**src/rtl/ds_pkg.sv**
```systemverilog
// Shared definitions for the 2x2 SRAM neighbourhood reader: size defaults,
// FSM state encoding and a small clamp helper.
package ds_pkg;

    localparam int ADDR_BITS_DEF  = 16;
    localparam int DATA_BITS_DEF  = 8;
    localparam int COORD_BITS     = 16;

    typedef enum logic [2:0] {
        ST_IDLE = 3'd0,
        ST_A0   = 3'd1,
        ST_A1   = 3'd2,
        ST_A2   = 3'd3,
        ST_A3   = 3'd4,
        ST_CAP  = 3'd5,
        ST_OUT  = 3'd6
    } state_e;

    // Corner select: bit 0 picks x1 over x0, bit 1 picks y1 over y0.
    localparam logic [1:0] CORNER_00 = 2'b00;
    localparam logic [1:0] CORNER_01 = 2'b01;
    localparam logic [1:0] CORNER_10 = 2'b10;
    localparam logic [1:0] CORNER_11 = 2'b11;

    function automatic logic [COORD_BITS-1:0] clamp_max(
        input logic [COORD_BITS-1:0] v,
        input logic [COORD_BITS-1:0] lim
    );
        return (v > lim) ? lim : v;
    endfunction

endpackage

```
**src/rtl/sram_addr_gen.sv**
```systemverilog
// Combinational clamp and linear address generator for one corner of the
// 2x2 neighbourhood anchored at (x, y) in a w x h image.
module sram_addr_gen
    import ds_pkg::*;
#(
    parameter int ADDR_BITS = ADDR_BITS_DEF
) (
    input  logic [COORD_BITS-1:0] x,
    input  logic [COORD_BITS-1:0] y,
    input  logic [COORD_BITS-1:0] w,
    input  logic [COORD_BITS-1:0] h,
    input  logic [1:0]            sel,
    output logic [ADDR_BITS-1:0]  addr
);

    logic [COORD_BITS-1:0] w_eff;
    logic [COORD_BITS-1:0] h_eff;
    logic [COORD_BITS-1:0] x0;
    logic [COORD_BITS-1:0] y0;
    logic [COORD_BITS-1:0] x1;
    logic [COORD_BITS-1:0] y1;
    logic [COORD_BITS-1:0] cx;
    logic [COORD_BITS-1:0] cy;
    logic [31:0]           lin;

    // Zero-sized dimensions behave as one pixel; x0 <= w_eff-1 so x0+1 never overflows.
    always_comb begin
        w_eff = (w == 16'd0) ? 16'd1 : w;
        h_eff = (h == 16'd0) ? 16'd1 : h;
        x0    = clamp_max(x, w_eff - 16'd1);
        y0    = clamp_max(y, h_eff - 16'd1);
        x1    = clamp_max(x0 + 16'd1, w_eff - 16'd1);
        y1    = clamp_max(y0 + 16'd1, h_eff - 16'd1);
        cx    = sel[0] ? x1 : x0;
        cy    = sel[1] ? y1 : y0;
        lin   = ({16'd0, cy} * {16'd0, w_eff}) + {16'd0, cx};
        addr  = lin[ADDR_BITS-1:0];
    end

endmodule

```
**src/rtl/sram_quad_reader.sv**
```systemverilog
// Fetches a clamped 2x2 pixel neighbourhood from a single-port SRAM with a
// one-cycle registered read, then presents it on a valid/ready interface.
module sram_quad_reader
    import ds_pkg::*;
#(
    parameter int ADDR_BITS = ADDR_BITS_DEF,
    parameter int DATA_BITS = DATA_BITS_DEF
) (
    input  logic                  clk,
    input  logic                  rst,
    input  logic [15:0]           cfg_width,
    input  logic [15:0]           cfg_height,
    input  logic                  req_valid,
    output logic                  req_ready,
    input  logic [15:0]           req_x,
    input  logic [15:0]           req_y,
    output logic                  mem_we,
    output logic [ADDR_BITS-1:0]  mem_addr,
    output logic [DATA_BITS-1:0]  mem_data_in,
    input  logic [DATA_BITS-1:0]  mem_data_out,
    output logic                  pix_valid,
    input  logic                  pix_ready,
    output logic [DATA_BITS-1:0]  p00,
    output logic [DATA_BITS-1:0]  p01,
    output logic [DATA_BITS-1:0]  p10,
    output logic [DATA_BITS-1:0]  p11
);

    state_e                 state_q, state_d;
    logic [15:0]            x_q, x_d;
    logic [15:0]            y_q, y_d;
    logic [15:0]            w_q, w_d;
    logic [15:0]            h_q, h_d;
    logic [DATA_BITS-1:0]   p00_q, p00_d;
    logic [DATA_BITS-1:0]   p01_q, p01_d;
    logic [DATA_BITS-1:0]   p10_q, p10_d;
    logic [DATA_BITS-1:0]   p11_q, p11_d;
    logic                   pix_valid_q, pix_valid_d;
    logic [ADDR_BITS-1:0]   mem_addr_q, mem_addr_d;
    logic [1:0]             gen_sel;
    logic                   gen_active;
    logic [ADDR_BITS-1:0]   gen_addr;

    sram_addr_gen #(
        .ADDR_BITS (ADDR_BITS)
    ) u_addr_gen (
        .x    (x_q),
        .y    (y_q),
        .w    (w_q),
        .h    (h_q),
        .sel  (gen_sel),
        .addr (gen_addr)
    );

    // Next-state and request latching.
    always_comb begin
        state_d = state_q;
        x_d     = x_q;
        y_d     = y_q;
        w_d     = w_q;
        h_d     = h_q;
        case (state_q)
            ST_IDLE: begin
                if (req_valid) begin
                    state_d = ST_A0;
                    x_d     = req_x;
                    y_d     = req_y;
                    w_d     = cfg_width;
                    h_d     = cfg_height;
                end else begin
                    state_d = ST_IDLE;
                end
            end
            ST_A0:   state_d = ST_A1;
            ST_A1:   state_d = ST_A2;
            ST_A2:   state_d = ST_A3;
            ST_A3:   state_d = ST_CAP;
            ST_CAP:  state_d = ST_OUT;
            ST_OUT: begin
                if (pix_ready) begin
                    state_d = ST_IDLE;
                end else begin
                    state_d = ST_OUT;
                end
            end
            default: state_d = ST_IDLE;
        endcase
    end

    // Read data trails its address by one state, so each pixel lands one state later.
    always_comb begin
        p00_d = p00_q;
        p01_d = p01_q;
        p10_d = p10_q;
        p11_d = p11_q;
        case (state_q)
            ST_A1:   p00_d = mem_data_out;
            ST_A2:   p01_d = mem_data_out;
            ST_A3:   p10_d = mem_data_out;
            ST_CAP:  p11_d = mem_data_out;
            default: p00_d = p00_q;
        endcase
        pix_valid_d = (state_d == ST_OUT);
    end

    // Corner select per address state; outside A0..A3 the bus holds its last value.
    always_comb begin
        gen_sel    = CORNER_00;
        gen_active = 1'b0;
        case (state_q)
            ST_A0: begin gen_sel = CORNER_00; gen_active = 1'b1; end
            ST_A1: begin gen_sel = CORNER_01; gen_active = 1'b1; end
            ST_A2: begin gen_sel = CORNER_10; gen_active = 1'b1; end
            ST_A3: begin gen_sel = CORNER_11; gen_active = 1'b1; end
            default: begin gen_sel = CORNER_00; gen_active = 1'b0; end
        endcase
        mem_addr_d = gen_active ? gen_addr : mem_addr_q;
    end

    // State and datapath registers; reset wins over everything.
    always_ff @(posedge clk) begin
        if (rst) begin
            state_q     <= ST_IDLE;
            x_q         <= 16'd0;
            y_q         <= 16'd0;
            w_q         <= 16'd0;
            h_q         <= 16'd0;
            p00_q       <= {DATA_BITS{1'b0}};
            p01_q       <= {DATA_BITS{1'b0}};
            p10_q       <= {DATA_BITS{1'b0}};
            p11_q       <= {DATA_BITS{1'b0}};
            pix_valid_q <= 1'b0;
            mem_addr_q  <= {ADDR_BITS{1'b0}};
        end else begin
            state_q     <= state_d;
            x_q         <= x_d;
            y_q         <= y_d;
            w_q         <= w_d;
            h_q         <= h_d;
            p00_q       <= p00_d;
            p01_q       <= p01_d;
            p10_q       <= p10_d;
            p11_q       <= p11_d;
            pix_valid_q <= pix_valid_d;
            mem_addr_q  <= mem_addr_d;
        end
    end

    assign req_ready   = (state_q == ST_IDLE);
    assign mem_we      = 1'b0;
    assign mem_data_in = {DATA_BITS{1'b0}};
    assign mem_addr    = mem_addr_d;
    assign pix_valid   = pix_valid_q;
    assign p00         = p00_q;
    assign p01         = p01_q;
    assign p10         = p10_q;
    assign p11         = p11_q;

endmodule

```
**config.mk**
```make
export PLATFORM = asap7
export DESIGN_NAME = sram_quad_reader
export DESIGN_NICKNAME = d
export VERILOG_FILES = /design/src/rtl/ds_pkg.sv /design/src/rtl/sram_addr_gen.sv /design/src/rtl/sram_quad_reader.sv
export SDC_FILE = /design/constraint.sdc
export NUM_CORES = 1
export LEC_CHECK = 0
export BUFFER_PORTS_ARGS = -buffer_cell BUFx2_ASAP7_75t_R
export CORE_MARGIN = 1
export CORE_UTILIZATION = 30
export CORNER = BC
export DETAILED_ROUTE_END_ITERATION = 10
export PLACE_DENSITY = 0.49
export SYNTH_ARGS = -nofsm -noshare
export SYNTH_HDL_FRONTEND = slang
export SYNTH_SLANG_ARGS = --single-unit
export TNS_END_PERCENT = 30
```
**constraint.sdc**
```tcl
# times in ps, capacitances in fF
create_clock -name clk -period 1200 [get_ports clk]
set_input_delay 120 -clock clk [delete_from_list [all_inputs] [get_ports clk]]
set_output_delay 120 -clock clk [all_outputs]
set_load 5 [all_outputs]
```
---- Yosys cells after proc, flatten, opt, wreduce, memory -nomap -nowiden ----
Index checks and enable logic that the tools add are counted.
word-level totals
  flip-flop bits (word level) ............. 116
  output and inout bits ................... 59
  input port bits ......................... 76
  word-level logic and storage cells ...... 47
operators by class
  magnitude comparators ................... 4
  reductions and logical operators ........ 5
  $mul .................................... 1
  multiplexer cells ....................... 14
  equality and inequality tests ........... 7
  $add $sub $neg .......................... 5
operators with widths
  kind                   number
  $mux 16                9
  $gt 16x16->1           4
  $add 16x1->16 const B  2
  $logic_not 16->1       2
  $sub 16x1->16 const B  2
  $pmux 3 s7             1
  $add 16x16->16         1
  $mul 16x16->16         1
  $eq 3x3->1 const B     4
  $eq 3x2->1 const B     2
  $pmux 2 s3             1
  $reduce_or 4->1        1
  $eq 3x1->1 const B     1
  $logic_not 3->1        1
  $mux 3                 1
  $mux 1                 2
  $reduce_and 2->1       1

---- Longest topological paths before layout ----
  depth in word-level cells ............... 12
  depth in mapped cells ................... 51
  gate-level depth less buffers ........... 45

---- Hierarchy ----
Synthesis repeated with hierarchy kept, for this count alone.
unflattened totals
  cell total of the unflattened synthesis .. 1,725
  area total of the unflattened synthesis .. 198.857 um^2
by module, submodules not included
  module            sequential area each (um^2)  cells each  instances  area each (um^2)
  sram_addr_gen     0.000                        1,177       1          127.604
  sram_quad_reader  33.826                       548         1          71.252

---- Least setup slack after synthesis ----
OpenSTA, ideal clock, no wires.
  kind .................................... reg2out
  start point ............................. reg h_q[1]
  end point ............................... out mem_addr[15]
  data arrival time ....................... 1,013.0 ps
  stages on the path, launching flop included .. 44
  path buffers ............................ 5
  required time ........................... 1,080.0 ps
  setup slack ............................. 67.0 ps
  cell sequence ........................... DFFHQNx1 -> BUFx6f -> AND4x2 -> BUFx6f -> BUFx12f -> NAND2x2 -> AO32x1 -> AO21x1 -> AO32x1 -> AO32x1 -> OA21x2 -> BUFx4f -> OA211x2 -> AO21x1 -> OR3x1 -> OA211x2 -> BUFx2 -> NOR2x1 -> [... 8 more ...] -> MAJx2 -> MAJx2 -> MAJx2 -> MAJx2 -> MAJx2 -> MAJx2 -> MAJx2 -> MAJx2 -> XNOR2x2 -> XNOR2x1 -> XNOR2x2 -> XNOR2x2 -> XNOR2x1 -> XNOR2x1 -> XNOR2x1 -> XNOR2x1 -> XNOR2x1 -> AO21x2
on the way
  cells in the longest elaborated chain, start to end .. 12
ends and longest elaborated chain
  element                   RTL line                                  RTL
  start: declaration        sram_quad_reader.sv:33                    logic [15:0] h_q, h_d;
  start signal: assignment  sram_quad_reader.sv:127                   h_q <= 16'd0;
  start signal: assignment  sram_quad_reader.sv:139                   h_q <= h_d;
  $logic_not 16->1          sram_addr_gen.sv:29                       h_eff = (h == 16'd0) ? 16'd1 : h;
  $mux 16 (*)               sram_addr_gen.sv:29
  $sub 16x1->16 (*)         sram_addr_gen.sv:31, sram_addr_gen.sv:33
  $gt 16x16->1              ds_pkg.sv:29                              return (v > lim) ? lim : v;
  $mux 16                   ds_pkg.sv:29
  $add 16x1->16             sram_addr_gen.sv:33                       y1 = clamp_max(y0 + 16'd1, h_eff - 16'd1);
  $gt 16x16->1              ds_pkg.sv:29
  $mux 16                   ds_pkg.sv:29
  $mux 16 (*)               sram_addr_gen.sv:35                       cy = sel[1] ? y1 : y0;
  $mul 16x16->16 (*)        sram_addr_gen.sv:36                       lin = ({16'd0, cy} * {16'd0, w_eff}) + {16'd0, cx};
  $add 16x16->16 (*)        sram_addr_gen.sv:36
  $mux 16 (*)               sram_quad_reader.sv:117                   mem_addr_d = gen_active ? gen_addr : mem_addr_q;
  end: declaration          sram_quad_reader.sv:18                    output logic [ADDR_BITS-1:0] mem_addr,
Mark *: on every way between the ends. The rest lies on a longest branch, timed or not.

---- Worst setup path in the final report ----
  start point ............................. reg h_q[7]
  end point ............................... out mem_addr[15]
Same word-level chain as after synthesis.

==> impl_metrics.ini <==
[floorplanning]
chipHeight_um = 27.2
die_x_um = 27.2
fp.dieArea_um2 = 742
pin_count = 135
initial_utilization = 0.302
placeableCoreArea_um2 = 633
row_count = 93

[timing]
fin_max_slew_vios = 0
fin_crit_ps = 1207
slew_headroom = 0.177
fin_hold_ws_ps = 53.1
finalHoldViolations = 0
final_min_period_over_clock_period = 1.01
pin_slew_with_the_least_headroom_to_its_limit_ps = 263
worst_clk_skew_ps = 12.3
worst_slack_ps = -6.51
final-setup-viol-count = 1
rsz0062_at_grt = yes
maximum_operating_frequency_mhz = 829

[clock_tree]
clock_latency_late_sink_ps = 70
holdBufCountCts = 0
clockRootBuffer = BUFx8_ASAP7_75t_R
clock_sink_count = 116
clk_pin_slew_ps = 11
clock_tree.buffer_depth = 2
number_of_cts_inserted_buffers = 17
cts_tree = built
ctsHtreeMaxLevel = 4

[outcome]
outcome = complete, but fails checks
violations_in_the_final_reports = negative setup slack

[routing]
drc = 0
routed-via-count = 15078
wl_per_cell_um = 2.58
totalWireLength_mm = 5.23
antenna_violating_nets_post_route = 0
drtIter0Drc = 260
drtPass1Iterations = 4
post_detailed_route_via_to_cell_ratio = 7.42

[setup_path]
critical-path-slowest-cell = FAx1_ASAP7_75t_R
crit_path_launch_type = flip-flop
critical_path.reg2reg.endpoint = mem_addr_q[15]$_SDFF_PP0_
reg2reg_depth = 45
critPathMaxFanout = 6
critPathCapture = mem_addr[15]
timing.reg2reg.setup_slack_ps = 142
cp_slowest_stage_delay_ps = 50
critPathArrivalTime_ps = 1087
timing.critical_path.to_type = output port
cp_data_required_time_ps = 1080
criticalPathCategory = flip-flop to output port
cp-startpoint = h_q[7]$_SDFFE_PP0P_
reg2reg_from = h_q[7]$_SDFFE_PP0P_

[placement]
gpl.final_weighted_congestion = 0.582
post-place-ws_ps = 5.37
port_buffers = 125
place_inst = 1913
detailedPlacementHpwl_mm = 4.02

[logic_synthesis]
synth_area_um2 = 191
ys_seq_area_frac = 0.177
yosys.area.top_type = DFFHQNx1_ASAP7_75t_R
synth_top_cells_by_area = DFFHQNx1_ASAP7_75t_R 18%, FAx1_ASAP7_75t_R 9.8%, OA211x2_ASAP7_75t_R 7.4%, XNOR2x2_ASAP7_75t_R 7.1%, NAND2x1_ASAP7_75t_R 5.2%
ys.flop_type = DFFHQNx1_ASAP7_75t_R
postSynthCellCount = 1621
syn-mean-instance-area_um2 = 0.118
synth-warning-count = 1
yosys_register_bits = 116
netlist.area_leader.share = 0.177
synth.distinct_cells = 55
fraction_of_registers_with_async_set_or_reset_after_synthesis = 0

[power]
total_power_mw = 2.74
power.density_cell_area_mw_per_mm2 = 12500
worst_ir_drop_vdd_mv = 5.55
power_leakage_nw = 152

[global_route]
global_route.usage.total = 0.0854
via_count_of_the_first_global_routing_pass = 13693
grt_max_degree = 102
grt_first_pass_wirelength_mm = 7.86
grt-ovfl-total = 0

[cells_and_area]
n_fill_cell = 3087
most-common-layout-cells = 203 x INVx1_ASAP7_75t_R, 125 x BUFx2_ASAP7_75t_R, 121 x OA211x2_ASAP7_75t_R
utilization = 0.346
layout.cells.most_common = INVx1_ASAP7_75t_R
num-nets-final = 1953
antenna_cells = 0
layoutNonFillerInstCount = 2031
synthToLayoutAreaGrowth_pct = 14.5
final_layout_size_suffix_gt1_frac = 0.452

[job]
cap_viol_max_count = 0

[worst_hold_path]
timing.hold.worst.class = flip-flop to flip-flop
-- where the power goes --
group	switching (mW)	internal (mW)
sequential	0.0227	0.186
combinational	1.05	1.23
clock	0.0918	0.155
-- final cells by class --
type	instances	area, um2	share of cell area
inverter	206	9.05	0.0413
clock buffer	20	6.05	0.0276
tie	9	0.394	0.00180
timing repair buffer	253	21.1	0.0963
sequential	116	33.9	0.155
tap	233	6.79	0.0310
multi-input combinational	1182	139	0.636
clock inverter	12	2.39	0.0109
-- metal layers --
| metal | up-vias | share of wire | routed length (um) | global-route usage |
|---|---|---|---|---|
| M2 | 8589 | 0.41 | 2170 | 0.204 |
| M7 | - | 0 | 0 | 0 |
| M4 | 115 | 0.088 | 462 | 0.0284 |
| M5 | 0 | 0.020 | 102 | 0.0164 |
| M3 | 811 | 0.48 | 2500 | 0.167 |
| M6 | 0 | 0 | 0 | 0 |
| M1 | 5563 | - | - | - |
-- synth_stat cells, types with 12 or more instances --
cell type	count
INVx1_ASAP7_75t_R	205
OA211x2_ASAP7_75t_R	121
DFFHQNx1_ASAP7_75t_R	116
NAND2x1_ASAP7_75t_R	113
AO21x1_ASAP7_75t_R	111
NOR2x1_ASAP7_75t_R	107
FAx1_ASAP7_75t_R	92
AND2x2_ASAP7_75t_R	87
BUFx2_ASAP7_75t_R	86
XNOR2x2_ASAP7_75t_R	85
OR2x2_ASAP7_75t_R	62
OA21x2_ASAP7_75t_R	51
AND3x1_ASAP7_75t_R	43
OR3x1_ASAP7_75t_R	40
AOI21x1_ASAP7_75t_R	32
XOR2x2_ASAP7_75t_R	31
MAJx2_ASAP7_75t_R	22
OAI21x1_ASAP7_75t_R	21
AND4x1_ASAP7_75t_R	20
AO32x1_ASAP7_75t_R	16
OR4x1_ASAP7_75t_R	13
BUFx4f_ASAP7_75t_R	12
XNOR2x1_ASAP7_75t_R	12
-- state kept, by name, indices dropped and copies added, names as in the netlist, 8 cells and up --
name	count
w_q	16
p00	8
x_q	16
p10	8
y_q	16
p01	8
p11	8
h_q	16
mem_addr_q	16
-- critical path, delay by kind of cell (launching register included) --
kind	cells	cell delay, ps
AOI/OAI and AO/OA	6	132
xor gates and xnor gates	10	193
adders and majority gates	12	347
buffers and inverters	8	128
DFF	1	41
and+or+nand+nor	7	162
-- logic make-up (layout without fill, tap and decap cells) --
family	Yosys count	after routing	synth area share
other	1	9	0.000229
AO/OA/AOI/OAI	406	407	0.242
flip-flops	116	116	0.177
buffers and inverters	325	491	0.101
AND/OR/NAND/NOR	531	533	0.258
XOR/XNOR	128	128	0.108
adder cells (fa/ha/maj)	114	114	0.113
-- worst min path at each step --
stage	start	to	slack, ps	cells after the start
5_1_grt	state_q[2]$_SDFF_PP0_	pix_valid$_SDFF_PP0_	56	2
2_1_floorplan	state_q[2]$_SDFF_PP0_	pix_valid$_SDFF_PP0_	52	2
6_report	state_q[2]$_SDFF_PP0_	pix_valid$_SDFF_PP0_	53	2
3_5_place_dp	mem_addr_q[14]$_SDFF_PP0_	mem_addr_q[14]$_SDFF_PP0_	55	3
4_1_cts	state_q[2]$_SDFF_PP0_	pix_valid$_SDFF_PP0_	55	2
3_3_place_gp	mem_addr_q[9]$_SDFF_PP0_	mem_addr_q[9]$_SDFF_PP0_	55	3
-- through the flow --
step | cell area (um2) | setup TNS [ps]
6_report | 219 | -6.51
4_1_cts | 217 | -10.5
3_5_place_dp | 201 | 0
2_1_floorplan | 192 | 0
5_1_grt | 219 | -36.9
3_3_place_gp | 201 | 0
-- what timing repair did --
item | 4_1_cts | 5_1_grt
endpoints found under the setup margin | 1 | 1
pin swaps | 56 | 27
hold endpoints to repair | 0 | 0
resized for setup | 35 | 7
setup buffers | 65 | 18
cloned | 3 | 0
(Power assumes the default switching activity.)
